==> config.mk <==
export PLATFORM = asap7
export DESIGN_NAME = fib_sweeper_flat
export DESIGN_NICKNAME = d
export VERILOG_FILES = /design/src/rtl/fib_pkg.sv /design/src/rtl/fib_sweeper_if.sv /design/src/rtl/fib_wait_timer.sv /design/src/rtl/fib_sweeper.sv /design/src/flat_wrapper.sv
export SDC_FILE = /design/constraint.sdc
export NUM_CORES = 1
export LEC_CHECK = 0
export BUFFER_PORTS_ARGS = -buffer_cell BUFx2_ASAP7_75t_R
export CAP_MARGIN = 20
export CORE_UTILIZATION = 50
export CORNER = WC
export DETAILED_ROUTE_END_ITERATION = 16
export PLACE_DENSITY_LB_ADDON = 0.15
export SKIP_CTS_REPAIR_TIMING = 1
export SYNTH_ARGS = -nofsm -noshare
export SYNTH_HDL_FRONTEND = slang
export SYNTH_HIERARCHICAL = 1
export SYNTH_MINIMUM_KEEP_SIZE = 0
export SYNTH_SLANG_ARGS = --single-unit
==> constraint.sdc <==
# times in ps, capacitances in fF
create_clock -name i_clk -period 490 [get_ports i_clk]
set_input_delay 24.5 -clock i_clk [delete_from_list [all_inputs] [get_ports i_clk]]
set_output_delay 24.5 -clock i_clk [all_outputs]
set_load 2 [all_outputs]
==> src/rtl/fib_pkg.sv <==
// Shared types and defaults for the Fibonacci range sweeper.
package fib_pkg;

  localparam int unsigned TIMEOUT_CYCLES_DEFAULT = 1024;

  typedef enum logic [2:0] {
    ST_IDLE,
    ST_ISSUE,
    ST_WAIT_CLEAR,
    ST_WAIT_DONE,
    ST_EMIT,
    ST_FINISH
  } sweep_state_t;

  function automatic int unsigned cnt_width(input int unsigned max_val);
    return (max_val < 2) ? 1 : $clog2(max_val + 1);
  endfunction

endpackage

==> src/rtl/fib_sweeper_if.sv <==
// Calculator initiator port plus result stream of the sweeper, bundled as one interface.
interface fib_sweeper_if #(
  parameter int unsigned INPUT_WIDTH  = 6,
  parameter int unsigned OUTPUT_WIDTH = 32
);

  logic                    fib_go;
  logic [INPUT_WIDTH-1:0]  fib_n;
  logic [OUTPUT_WIDTH-1:0] fib_result;
  logic                    fib_overflow;
  logic                    fib_done;

  logic                    out_valid;
  logic                    out_ready;
  logic [INPUT_WIDTH-1:0]  out_n;
  logic [OUTPUT_WIDTH-1:0] out_result;
  logic                    out_overflow;
  logic                    out_last;

  modport master (
    output fib_go, fib_n, out_valid, out_n, out_result, out_overflow, out_last,
    input  fib_result, fib_overflow, fib_done, out_ready
  );

  modport slave (
    input  fib_go, fib_n, out_valid, out_n, out_result, out_overflow, out_last,
    output fib_result, fib_overflow, fib_done, out_ready
  );

endinterface

==> src/rtl/fib_wait_timer.sv <==
// Per-request wait budget: down-counter loaded on clear, expired at terminal count while enabled.
module fib_wait_timer
  import fib_pkg::*;
#(
  parameter int unsigned TIMEOUT_CYCLES = TIMEOUT_CYCLES_DEFAULT
) (
  input  logic i_clk,
  input  logic i_rst,
  input  logic i_clear,
  input  logic i_enable,
  output logic o_expired
);

  localparam int unsigned CW = cnt_width(TIMEOUT_CYCLES);

  logic [CW-1:0] r_count;

  always_ff @(posedge i_clk) begin
    if (i_rst) begin
      r_count <= '0;
    end else if (i_clear) begin
      r_count <= CW'(TIMEOUT_CYCLES);
    end else if (i_enable && (r_count != '0)) begin
      r_count <= r_count - CW'(1);
    end
  end

  assign o_expired = i_enable && (r_count == '0);

endmodule

==> src/rtl/fib_sweeper.sv <==
// Walks n over an inclusive range, asks an external calculator for F(n), streams each result.
//   state      | meaning
//   IDLE       | waiting for start; range latched on accept
//   ISSUE      | one-cycle fib_go for cur_n
//   WAIT_CLEAR | wait for the previous fib_done to drop
//   WAIT_DONE  | wait for fib_done, capture result/overflow
//   EMIT       | hold out_valid until out_ready
//   FINISH     | one-cycle done pulse
module fib_sweeper
  import fib_pkg::*;
#(
  parameter int unsigned INPUT_WIDTH    = 6,
  parameter int unsigned OUTPUT_WIDTH   = 32,
  parameter int unsigned TIMEOUT_CYCLES = TIMEOUT_CYCLES_DEFAULT
) (
  input  logic                   i_clk,
  input  logic                   i_rst,
  input  logic                   i_start,
  input  logic [INPUT_WIDTH-1:0] i_n_first,
  input  logic [INPUT_WIDTH-1:0] i_n_last,
  output logic                   o_busy,
  output logic                   o_done,
  output logic                   o_timeout,
  output logic                   o_sweep_overflow,
  fib_sweeper_if.master          bus
);

  sweep_state_t            r_state;
  sweep_state_t            w_state_nxt;
  logic [INPUT_WIDTH-1:0]  r_cur_n;
  logic [INPUT_WIDTH-1:0]  r_n_last;
  logic [OUTPUT_WIDTH-1:0] r_out_result;
  logic                    r_out_overflow;
  logic                    r_timeout;
  logic                    r_sweep_ovf;

  logic w_accept;
  logic w_capture;
  logic w_advance;
  logic w_expire;
  logic w_last;
  logic w_timer_clr;
  logic w_timer_en;
  logic w_expired;

  assign w_last      = (r_cur_n == r_n_last);
  assign w_timer_clr = (r_state == ST_ISSUE);
  assign w_timer_en  = (r_state == ST_WAIT_CLEAR) || (r_state == ST_WAIT_DONE);

  fib_wait_timer #(
    .TIMEOUT_CYCLES(TIMEOUT_CYCLES)
  ) u_wait_timer (
    .i_clk    (i_clk),
    .i_rst    (i_rst),
    .i_clear  (w_timer_clr),
    .i_enable (w_timer_en),
    .o_expired(w_expired)
  );

  always_ff @(posedge i_clk) begin
    if (i_rst) begin
      r_state <= ST_IDLE;
    end else begin
      r_state <= w_state_nxt;
    end
  end

  always_comb begin
    w_state_nxt   = r_state;
    w_accept      = 1'b0;
    w_capture     = 1'b0;
    w_advance     = 1'b0;
    w_expire      = 1'b0;
    o_busy        = (r_state != ST_IDLE);
    o_done        = 1'b0;
    bus.fib_go    = 1'b0;
    bus.out_valid = 1'b0;
    unique case (r_state)
      ST_IDLE: begin
        if (i_start) begin
          w_accept    = 1'b1;
          w_state_nxt = (i_n_first <= i_n_last) ? ST_ISSUE : ST_FINISH;
        end
      end
      ST_ISSUE: begin
        bus.fib_go  = 1'b1;
        w_state_nxt = ST_WAIT_CLEAR;
      end
      ST_WAIT_CLEAR: begin
        if (w_expired) begin
          w_expire    = 1'b1;
          w_state_nxt = ST_FINISH;
        end else if (!bus.fib_done) begin
          w_state_nxt = ST_WAIT_DONE;
        end
      end
      ST_WAIT_DONE: begin
        // A result arriving on the last budgeted cycle still counts.
        if (bus.fib_done) begin
          w_capture   = 1'b1;
          w_state_nxt = ST_EMIT;
        end else if (w_expired) begin
          w_expire    = 1'b1;
          w_state_nxt = ST_FINISH;
        end
      end
      ST_EMIT: begin
        bus.out_valid = 1'b1;
        if (bus.out_ready) begin
          if (w_last) begin
            w_state_nxt = ST_FINISH;
          end else begin
            w_advance   = 1'b1;
            w_state_nxt = ST_ISSUE;
          end
        end
      end
      ST_FINISH: begin
        o_done      = 1'b1;
        w_state_nxt = ST_IDLE;
      end
      default: begin
        w_state_nxt = ST_IDLE;
      end
    endcase
  end

  always_ff @(posedge i_clk) begin
    if (i_rst) begin
      r_cur_n        <= '0;
      r_n_last       <= '0;
      r_out_result   <= '0;
      r_out_overflow <= 1'b0;
      r_timeout      <= 1'b0;
      r_sweep_ovf    <= 1'b0;
    end else begin
      if (w_accept) begin
        r_cur_n     <= i_n_first;
        r_n_last    <= i_n_last;
        r_timeout   <= 1'b0;
        r_sweep_ovf <= 1'b0;
      end
      if (w_advance) begin
        r_cur_n <= r_cur_n + INPUT_WIDTH'(1);
      end
      if (w_capture) begin
        r_out_result   <= bus.fib_result;
        r_out_overflow <= bus.fib_overflow;
        r_sweep_ovf    <= r_sweep_ovf | bus.fib_overflow;
      end
      if (w_expire) begin
        r_timeout <= 1'b1;
      end
    end
  end

  assign o_timeout        = r_timeout;
  assign o_sweep_overflow = r_sweep_ovf;
  assign bus.fib_n        = r_cur_n;
  assign bus.out_n        = r_cur_n;
  assign bus.out_result   = r_out_result;
  assign bus.out_overflow = r_out_overflow;
  assign bus.out_last     = bus.out_valid && w_last;

endmodule

==> src/flat_wrapper.sv <==
// flat-port wrapper written by rule: the top's interface ports become plain ports
module fib_sweeper_flat import fib_pkg::*;
#(
  parameter int unsigned INPUT_WIDTH    = 6,
  parameter int unsigned OUTPUT_WIDTH   = 32,
  parameter int unsigned TIMEOUT_CYCLES = TIMEOUT_CYCLES_DEFAULT
)
  (i_clk, i_rst, i_start, i_n_first, i_n_last, o_busy, o_done, o_timeout, o_sweep_overflow, bus_fib_go, bus_fib_n, bus_out_valid, bus_out_n, bus_out_result, bus_out_overflow, bus_out_last, bus_fib_result, bus_fib_overflow, bus_fib_done, bus_out_ready);
  fib_sweeper_if #(.INPUT_WIDTH(INPUT_WIDTH), .OUTPUT_WIDTH(OUTPUT_WIDTH)) bus_i ();
  input  logic i_clk;
  input  logic i_rst;
  input  logic i_start;
  input  logic [INPUT_WIDTH-1:0] i_n_first;
  input  logic [INPUT_WIDTH-1:0] i_n_last;
  output logic o_busy;
  output logic o_done;
  output logic o_timeout;
  output logic o_sweep_overflow;
  output wire logic [$bits(bus_i.fib_go)-1:0] bus_fib_go;
  output wire logic [$bits(bus_i.fib_n)-1:0] bus_fib_n;
  output wire logic [$bits(bus_i.out_valid)-1:0] bus_out_valid;
  output wire logic [$bits(bus_i.out_n)-1:0] bus_out_n;
  output wire logic [$bits(bus_i.out_result)-1:0] bus_out_result;
  output wire logic [$bits(bus_i.out_overflow)-1:0] bus_out_overflow;
  output wire logic [$bits(bus_i.out_last)-1:0] bus_out_last;
  input wire logic [$bits(bus_i.fib_result)-1:0] bus_fib_result;
  input wire logic [$bits(bus_i.fib_overflow)-1:0] bus_fib_overflow;
  input wire logic [$bits(bus_i.fib_done)-1:0] bus_fib_done;
  input wire logic [$bits(bus_i.out_ready)-1:0] bus_out_ready;
  assign bus_fib_go = bus_i.fib_go;
  assign bus_fib_n = bus_i.fib_n;
  assign bus_out_valid = bus_i.out_valid;
  assign bus_out_n = bus_i.out_n;
  assign bus_out_result = bus_i.out_result;
  assign bus_out_overflow = bus_i.out_overflow;
  assign bus_out_last = bus_i.out_last;
  assign bus_i.fib_result = bus_fib_result;
  assign bus_i.fib_overflow = bus_fib_overflow;
  assign bus_i.fib_done = bus_fib_done;
  assign bus_i.out_ready = bus_out_ready;
  fib_sweeper #(.INPUT_WIDTH(INPUT_WIDTH), .OUTPUT_WIDTH(OUTPUT_WIDTH), .TIMEOUT_CYCLES(TIMEOUT_CYCLES)) u_core (.i_clk(i_clk), .i_rst(i_rst), .i_start(i_start), .i_n_first(i_n_first), .i_n_last(i_n_last), .o_busy(o_busy), .o_done(o_done), .o_timeout(o_timeout), .o_sweep_overflow(o_sweep_overflow), .bus(bus_i));
endmodule
==> reports/results.tsv, run 1 <==
metric	value	unit
timing.hold.ws	4.36	ps
synth_top_area_share	0.367	
fin_setup_tns	0	ps
finalClockSkew	9.31	ps
synth_area_leaders	DFFHQNx1 (37%), OA211x2 (10%), NAND2x1 (8.5%)	
min_path_type	in2reg	
dieWidth	11.8	um
cts-htree-levels	3	
status	finished, final reports clean	
critPathKind	reg2out	
rr_endpoint	u_core/r_state[2]$_SDFFE_PP0P_	
rr_worst_depth	7	
antenna-diode-count	0	
timing.final.crit_period	458	ps
die_area	140	sq um
gr-total-overflow	0	
peakVddDrop	2690	uV
postRouteAntennaNets	0	
p_per_area	6730	nW/um^2
fp-row-count	36	
synth_fp_nets	451	
min_path_cells	4	
synth_warnings	34	
crit_path_end_kind	output port	
timing.fmax	2180	MHz
startpoint_type	flip-flop	
cts.sinks	61	
dr.pass1.iters	4	
seq_area_frac_synth	0.367	
tightest_slew	148	ps
fin_crit_sh	0.936	
wl	980	um
synth_seq_cells	61	
core	95.0	sq um
clkLatencyLatePin	93	ps
drive_above_1_share	0.554	
ff2ff_setup_slack	51	ps
grt_pass1_wl	1480	um
pin_count	102	
rsz0062_at_grt	false	
wl_per_cell	1.58	um
numCtsBuffers	9	
drtIter0Drc	80	
start_util	0.510	
hold_violations	0	
die_h	11.8	um
drv_slew	0	
syn_inst	401	
crit_arrival	434	ps
route.vias.total	3795	
ctsLongestPathBuffers	2	
r2r_start	u_core/u_wait_timer/r_count[2]$_SDFFE_PP0P_	
clock_tree.root_cell	BUFx2	
p_leak	853	nW
syn_avg_cell_area	0.121	sq um
slew_headroom	0.539	
required	466	ps
grt_start_max_net_pins	52	
port-buffer-count	101	
num-nets-final	592	
ys_types	38	
hold_end	u_core/bus.fib_n[5]$_SDFFE_PP0P_	
drc	0	
clk_pin_slew	49	ps
hp-start	i_n_first[5]	
place.gp.congestion	0.520	
grt_pass1_vias	3371	
grt_usage	0.0808	
cts_tree	done	
synth.cell_area	48.4	sq um
vias_per_cell	6.13	
yosys.area.top_type	DFFHQNx1	
cap_violations	0	
path_max_fanout	4	
dp_hpwl	674	um
setup_viol	0	
area_growth	27.4	%
-- flip-flops by register name, indices dropped and copies added, names as in the netlist --
name / count
u_core/u_wait_timer/r_count: 11
u_core/r_state: 3
u_core/bus.out_overflow: 1
u_core/r_n_last: 6
u_core/bus.fib_n: 6
u_core/o_sweep_overflow: 1
u_core/o_timeout: 1
u_core/bus.out_result: 32
-- critical path, stage by stage, from the launching register on --
cell and delay [ps]:
DFFHQNx2 113, XOR2x1 45, OR4x1 67, NOR2x1 42, AND2x2 42, BUFx2 31
-- final cells by class --
class	count	area, sq um
Fill cell	556	33.3
Clock buffer	15	1.76
Timing Repair Buffer	193	14.2
Inverter	68	3.00
Sequential cell	61	17.8
Tap cell	72	2.10
Clock inverter	1	0.0729
Multi-Input combinational cell	209	22.8
-- metal layers --
| layer | vias to the layer above | global-route usage | wire length, um |
|---|---|---|---|
| M7 | - | 0 | 0 |
| M6 | 0 | 0 | 0 |
| M5 | 0 | 0.0349 | 42 |
| M4 | 54 | 0.0352 | 98 |
| M3 | 218 | 0.142 | 435 |
| M2 | 1955 | 0.188 | 404 |
| M1 | 1568 | - | - |
-- where the power goes --
group          switching, W  internal [W]   total, W
sequential        0.0000146      0.000141   0.000156
combinational     0.0000814     0.0000853   0.000167
clock             0.0000418     0.0000503  0.0000922
-- worst max path at each step --
stage / slack [ps] / from / endpoint / depth (start not counted)
floorplan: 45 / u_core/r_state[1]$_SDFFE_PP0P_ / u_core/r_state[2]$_SDFFE_PP0P_ / 10
global placement: 64 / u_core/u_wait_timer/r_count[2]$_SDFFE_PP0P_ / u_core/r_state[2]$_SDFFE_PP0P_ / 7
detailed placement: 61 / u_core/u_wait_timer/r_count[2]$_SDFFE_PP0P_ / u_core/r_state[2]$_SDFFE_PP0P_ / 7
CTS: 7 / u_core/bus.fib_n[1]$_SDFFE_PP0P_ / bus_out_last / 5
global route: 13 / u_core/bus.fib_n[3]$_SDFFE_PP0P_ / bus_out_last / 5
finish: 32 / u_core/bus.fib_n[1]$_SDFFE_PP0P_ / bus_out_last / 5
-- through the flow --
stage / utilization / cell area, sq um / setup slack, ps / total power [W] / std cells
finish: 0.650 / 61.7 / 31.6 / 0.000415 / 619
global route: 0.650 / 61.7 / 13.3 / 0.000430 / 619
CTS: 0.586 / 55.7 / 6.98 / 0.000406 / 536
detailed placement: 0.567 / 53.8 / 61.0 / 0.000318 / 520
global placement: 0.567 / 53.8 / 64.4 / 0.000317 / 520
floorplan: - / 48.4 / 44.5 / 0.000297 / 401
-- cells by family after synthesis --
logic type / after synthesis / share of synthesized area
AOI/OAI and AO/OA: 93 / 0.227
xor gates and xnor gates: 13 / 0.0433
adders and majority gates: 1 / 0.00271
buffers and inverters: 131 / 0.162
DFF: 61 / 0.367
and+or+nand+nor: 102 / 0.198
-- synth_stat cells --
master / number
INVx1: 66
DFFHQNx1: 61
BUFx2: 55
NAND2x1: 47
OA211x2: 43
OA21x2: 12
AND2x2: 9
AND3x1: 9
AO21x1: 9
NOR2x1: 9
XOR2x2: 7
AND4x1: 6
AOI21x1: 6
BUFx3: 6
OR3x1: 6
AO32x1: 5
OAI21x1: 5
XNOR2x2: 5
AND4x2: 4
AOI211x1: 4
OR2x2: 4
AO221x1: 3
AOI22x1: 2
BUFx6f: 2
INVx2: 2
OR4x1: 2
AND2x4: 1
AND3x2: 1
AND5x2: 1
AO22x1: 1
AO31x2: 1
MAJx2: 1
NAND2x2: 1
NAND3x1: 1
OA222x2: 1
OAI22x1: 1
OR5x1: 1
XOR2x1: 1
-- placed cells by master, fill, tap and decap left out, types with 3 or more instances in the layout --
| master | count |
|---|---|
| BUFx2 | 202 |
| AND4x2 | 4 |
| INVx1 | 66 |
| AND3x1 | 9 |
| OAI21x1 | 5 |
| NAND2x1 | 47 |
| AO32x1 | 5 |
| AND4x1 | 6 |
| AO21x1 | 9 |
| XNOR2x2 | 5 |
| OR3x1 | 6 |
| XOR2x2 | 7 |
| AND2x2 | 9 |
| AOI21x1 | 6 |
| AOI211x1 | 4 |
| OA21x2 | 12 |
| AO221x1 | 3 |
| NOR2x1 | 9 |
| DFFHQNx1 | 60 |
| OA211x2 | 43 |
| OR2x2 | 4 |
Note: power is estimated with default switching activity, not from simulation.
==> run 2: changes to the inputs <==
--- a/config.mk
+++ b/config.mk
@@ -7,8 +7,11 @@
 export LEC_CHECK = 0
 export BUFFER_PORTS_ARGS = -buffer_cell BUFx2_ASAP7_75t_R
 export CAP_MARGIN = 20
-export CORE_UTILIZATION = 50
+export CELL_PAD_IN_SITES_DETAIL_PLACEMENT = 0
+export CELL_PAD_IN_SITES_GLOBAL_PLACEMENT = 2
+export CORE_UTILIZATION = 34
 export CORNER = WC
+export CTS_BUF_LIST = BUFx4_ASAP7_75t_R BUFx8_ASAP7_75t_R
 export DETAILED_ROUTE_END_ITERATION = 16
 export PLACE_DENSITY_LB_ADDON = 0.15
 export SKIP_CTS_REPAIR_TIMING = 1
==> run 2 against run 1 <==
Core utilization down 22 points. Critical path type unchanged. Clock power shrank 12%. Largest cell class unchanged. First-iteration DRC count up 7.5%. Register-to-register slack gained 4 ps.
==> reports/results.tsv, run 2 (same netlist as run 1, synthesis figures left out) <==
metric	value	unit	change
status	finished, final reports clean		
dr_wl_m3	391	um	-10%
fp-row-count	43		+19%
timing.final.crit_period	455	ps	-3.08 ps
totalPowerFinal	0.000402	W	-3.1%
clock_tree.root_cell	BUFx4		
gr-total-overflow	0		unchanged
cts.sinks	61		unchanged
antenna-diode-count	0		unchanged
route.vias.total	3636		-4.2%
wl	1010	um	+2.9%
p_per_area	6740	nW/um^2	+0.21%
postRouteAntennaNets	0		unchanged
drive_above_1_share	0.526		-0.0278
drtIter0Drc	86		+7.5%
crit_arrival	431	ps	-3 ps
seqPwrFrac	0.388		+0.013
port-buffer-count	101		unchanged
die_area	194	sq um	+38%
grt_pass1_vias	3149		-6.6%
setup_viol	0		unchanged
pin_count	102		unchanged
num-nets-final	562		-5.1%
dieWidth	13.9	um	+18%
vias_per_cell	6.03		-1.6%
wl_m2	463	um	+15%
swShare	0.343		+0.0117
crit_slowest_cell	DFFHQNx1		
peakVddDrop	1890	uV	-30%
rr_endpoint	u_core/r_state[2]$_SDFFE_PP0P_		
dr.pass1.iters	4		unchanged
slew_headroom	0.621		+0.0819
area_growth	23.1	%	
path_max_fanout	4		unchanged
drc	0		unchanged
min_path_type	in2reg		
finalClockSkew	5.78	ps	-3.53 ps
critPathKind	reg2out		
grt_pass1_wl	1540	um	+4.7%
timing.fmax	2200	MHz	+0.68%
largest_register_ffs	32		unchanged
rsz0062_at_grt	false		
drv_slew	0		unchanged
r2r_start	u_core/u_wait_timer/r_count[2]$_SDFFE_PP0P_		
core	138	sq um	+45%
grt_start_max_net_pins	45		-13%
ctsLongestPathBuffers	2		unchanged
grt_usage	0.0632		-0.0176
dp_hpwl	722	um	+7.0%
hold_violations	0		unchanged
cts-htree-levels	3		unchanged
required	466	ps	about the same
rr_worst_depth	7		unchanged
dr_wl_m4	95	um	-3.1%
crit_path_cell_trace	XOR2x2 > OR4x1 > NOR2x1 > AND2x2 > BUFx2		
fin_crit_sh	0.929		-0.00628
slowest_delay	103	ps	-10 ps
startpoint_type	flip-flop		
pwr-share-clk	0.202		-0.020
crit_family	simple AND/OR/NAND/NOR gates		
place.gp.congestion	0.526		+1.3%
internal-power	0.000263	W	-4.8%
crit_path_end	bus_out_last		
wl_per_cell	1.67	um	+5.6%
cts_tree	done		
cp_num_buf_inv	1		unchanged
die_h	13.9	um	+18%
worstSetupStartpoint	u_core/bus.fib_n[2]$_SDFFE_PP0P_		
mostFrequentLayoutCells	BUFx2 (162), INVx1 (66), DFFHQNx1 (61)		
tightest_slew	121	ps	-26.2 ps
crit_path_end_kind	output port		
final_common_cell	BUFx2		
ff2ff_setup_slack	54	ps	+4 ps
clkLatencyLatePin	90	ps	-3 ps
p_switching	0.000138	W	+0.27%
fin_setup_tns	0	ps	unchanged
clk_pin_slew	32	ps	-17 ps
power_frac_comb	0.411		+0.008
start_util	0.351		-0.159
cap_violations	0		unchanged
p_leak	817	nW	-4.2%
numCtsBuffers	9		unchanged
crit_cells	5		unchanged
run 2: cell count changes in the layout (fill, tap and decap cells not counted), sizes merged:
cell  previous run  this run
BUF            208       175
INV             69        72
run 2: stage by stage:
stage / worst slack (ps) / cells / util / area (sq um) / hold WS, ps
3_3_place_gp: 57.3 / 537 / 0.395 / 54.4 / 80.5
3_5_place_dp: 56.0 / 537 / 0.395 / 54.4 / 80.7
5_1_grt: 8.66 / 603 / 0.433 / 59.7 / 0.147
2_1_floorplan: 44.5 / 401 / - / 48.4 / 18.3
6_report: 34.7 / 603 / 0.433 / 59.7 / 7.88
4_1_cts: 29.4 / 553 / 0.406 / 56.0 / -23.1
run 2: power by group through the flow:
| stage | clock network (W) | logic [W] | registers, W |
|---|---|---|---|
| 6_report | 0.0000811 | 0.000165 | 0.000156 |
| 4_1_cts | 0.0000832 | 0.000161 | 0.000156 |
| 3_5_place_dp | 0 | 0.000160 | 0.000161 |
| 2_1_floorplan | 0 | 0.000137 | 0.000159 |
| 3_3_place_gp | 0 | 0.000160 | 0.000161 |
| 5_1_grt | 0.0000870 | 0.000175 | 0.000157 |
run 2: layout make-up:
cell class	count	area, sq um
Clock inverter	4	0.277
Tap cell	86	2.51
Multi-Input combinational cell	209	22.8
Fill cell	734	78.3
Inverter	68	3.00
Sequential cell	61	17.8
Clock buffer	12	1.30
Timing Repair Buffer	163	12.0
run 2: metal layers:
metal | global-route usage | vias up | share of wire
M1 | - | 1508 | -
M2 | 0.160 | 1895 | 0.46
M3 | 0.0977 | 179 | 0.39
M4 | 0.0256 | 54 | 0.094
M5 | 0.0315 | 0 | 0.057
M6 | 0 | 0 | 0
M7 | 0 | - | 0
run 2: worst reg2reg max path, stage delays in order (launching register included):
cell and delay [ps]:
DFFHQNx1 106, AND5x2 80, AND4x2 73, AND2x2 47
NOR2x1 19, AO21x1 39, AOI21x1 18, OA21x2 36
run 2: worst min-delay path by stage:
stage,end,depth (start not counted),slack [ps],from
2_1_floorplan,u_core/u_wait_timer/r_count[10]$_SDFFE_PP0P_,1,18,i_rst
3_3_place_gp,u_core/bus.out_result[5]$_SDFFE_PP0P_,2,81,bus_fib_result[5]
3_5_place_dp,u_core/bus.out_result[7]$_SDFFE_PP0P_,2,81,bus_fib_result[7]
4_1_cts,u_core/bus.out_result[18]$_SDFFE_PP0P_,2,-23,bus_fib_result[18]
5_1_grt,u_core/bus.out_result[26]$_SDFFE_PP0P_,3,0.1,bus_fib_result[26]
6_report,u_core/bus.out_result[26]$_SDFFE_PP0P_,3,8,bus_fib_result[26]
==> run 3: changes to the inputs <==
--- a/config.mk
+++ b/config.mk
@@ -9,6 +9,7 @@
 export CAP_MARGIN = 20
 export CELL_PAD_IN_SITES_DETAIL_PLACEMENT = 0
 export CELL_PAD_IN_SITES_GLOBAL_PLACEMENT = 2
+export CORE_MARGIN = 0.75
 export CORE_UTILIZATION = 34
 export CORNER = WC
 export CTS_BUF_LIST = BUFx4_ASAP7_75t_R BUFx8_ASAP7_75t_R
==> run 3 against run 2 <==
Sequential power about the same. Clock skew decreased by 0.53 ps. Final cell count is 1.8% lower. Global-route usage is 0.28 points higher. Non-clock buffer count fell by 11.
==> reports/results.tsv, run 3 (same netlist as run 1, synthesis figures left out) <==
metric	value	unit	change
route.vias.total	3547		-2.4%
cts_tree	done		
vias_per_cell	5.99		-0.64%
clk_pin_slew	32	ps	about the same
cts-htree-levels	3		unchanged
critPathKind	reg2out		
p_per_area	6910	nW/um^2	+2.5%
slew_headroom	0.584		-0.0366
ctsLongestPathBuffers	2		unchanged
cts.sinks	61		unchanged
fillCellCount	767		+4.5%
crit_arrival	420	ps	-10 ps
place.gp.congestion	0.502		-4.6%
slowest_delay	101	ps	-2 ps
cp_num_buf_inv	1		unchanged
wl_m2	460	um	-0.65%
crit_path_cell_trace	XOR2x2 > OR4x1 > NOR2x1 > AND2x2 > BUFx2		
fin_crit_sh	0.908		-0.0213
path_max_fanout	4		unchanged
crit_slowest_cell	DFFHQNx1		
start_util	0.351		unchanged
largest_register_ffs	32		unchanged
num-nets-final	551		-2.0%
grt_start_max_net_pins	55		+22%
clock_tree.root_cell	BUFx4		
grt_usage	0.0660		+0.00282
antenna-diode-count	0		unchanged
min_path_type	in2reg		
pin_count	102		unchanged
dr_wl_m3	393	um	+0.51%
die_area	181	sq um	-7.0%
dr_wl_m4	76	um	-20%
status	finished, final reports clean		
fp-row-count	43		unchanged
crit_path_end_kind	output port		
timing.hold.ws	7.61	ps	-0.272 ps
wl_per_cell	1.64	um	-2.0%
core	138	sq um	unchanged
p_leak	812	nW	-0.62%
fin_setup_tns	0	ps	unchanged
gr-total-overflow	0		unchanged
drc	0		unchanged
dr.pass1.iters	3		-1
finalClockSkew	5.25	ps	-0.532 ps
final_common_cell	BUFx2		
die_h	13.4	um	-3.6%
grt_pass1_vias	3211		+2.0%
startpoint_type	flip-flop		
timing.final.crit_period	445	ps	-10.4 ps
hold_violations	0		unchanged
tightest_slew	133	ps	+11.7 ps
grt_pass1_wl	1510	um	-2.1%
cap_violations	0		unchanged
drive_above_1_share	0.516		-0.0103
timing.fmax	2250	MHz	+2.3%
area_growth	22.0	%	
postRouteAntennaNets	0		unchanged
port-buffer-count	101		unchanged
totalPowerFinal	0.000409	W	+1.5%
numCtsBuffers	9		unchanged
mostFrequentLayoutCells	BUFx2 (150), INVx1 (66), DFFHQNx1 (61)		
setup_viol	0		unchanged
rsz0062_at_grt	false		
peakVddDrop	2040	uV	+8.0%
crit_family	simple AND/OR/NAND/NOR gates		
drv_slew	0		unchanged
clkLatencyLatePin	88	ps	-2 ps
dp_hpwl	706	um	-2.2%
required	466	ps	about the same
wl	970	um	-3.8%
dieWidth	13.4	um	-3.6%
drtIter0Drc	115		+34%
==> run 3: final timing paths <==
check        slack, ps                                           end                                    startpoint  cells past startpoint
max                 45                                  bus_out_last              u_core/bus.fib_n[2]$_SDFFE_PP0P_                      5
max reg2reg         55                u_core/r_state[2]$_SDFFE_PP0P_   u_core/u_wait_timer/r_count[2]$_SDFFE_PP0P_                      7
min                  8              u_core/bus.fib_n[3]$_SDFFE_PP0P_                                         i_rst                      3
min reg2reg         99  u_core/u_wait_timer/r_count[10]$_SDFFE_PP0P_  u_core/u_wait_timer/r_count[10]$_SDFFE_PP0P_                      1
==> run 3: layout make-up <==
| cell class | instances | area, sq um | share of cell area |
|---|---|---|---|
| tap | 86 | 2.51 | 0.0424 |
| inverter | 68 | 3.00 | 0.0508 |
| sequential | 61 | 17.8 | 0.301 |
| timing repair buffer | 152 | 11.2 | 0.189 |
| clock inverter | 3 | 0.204 | 0.00345 |
| clock buffer | 13 | 1.62 | 0.0274 |
| multi-input combinational | 209 | 22.8 | 0.386 |
==> run 3: through the flow <==
step                      setup WS (ps)  std cells  instance area (sq um)  utilization
after CTS                          41.5        550                   56.1        0.406
after global routing               28.0        592                   59.1        0.429
after floorplan                    44.5        401                   48.4            -
final                              45.1        592                   59.1        0.429
after detailed placement           56.4        534                   54.2        0.393
after global placement             60.6        534                   54.2        0.393
==> run 3: worst min-delay path, delay by kind of cell <==
kind | cells | cell delay (ps)
buffers and inverters | 2 | 69
AO/OA/AOI/OAI | 1 | 22
==> run 3: layer usage <==
metal / share of wire / track usage / vias to the layer above
M7: 0 / 0 / -
M6: 0 / 0 / 0
M5: 0.040 / 0.0236 / 0
M4: 0.078 / 0.0278 / 54
M3: 0.41 / 0.108 / 164
M2: 0.47 / 0.167 / 1843
M1: - / - / 1486
==> run 3: where the power goes <==
part	leakage (nW)	internal, W	switching, W
Combinational	624	0.0000814	0.0000796
Clock	30.9	0.0000489	0.0000416
Sequential	157	0.000142	0.0000148
Total	812	0.000272	0.000136
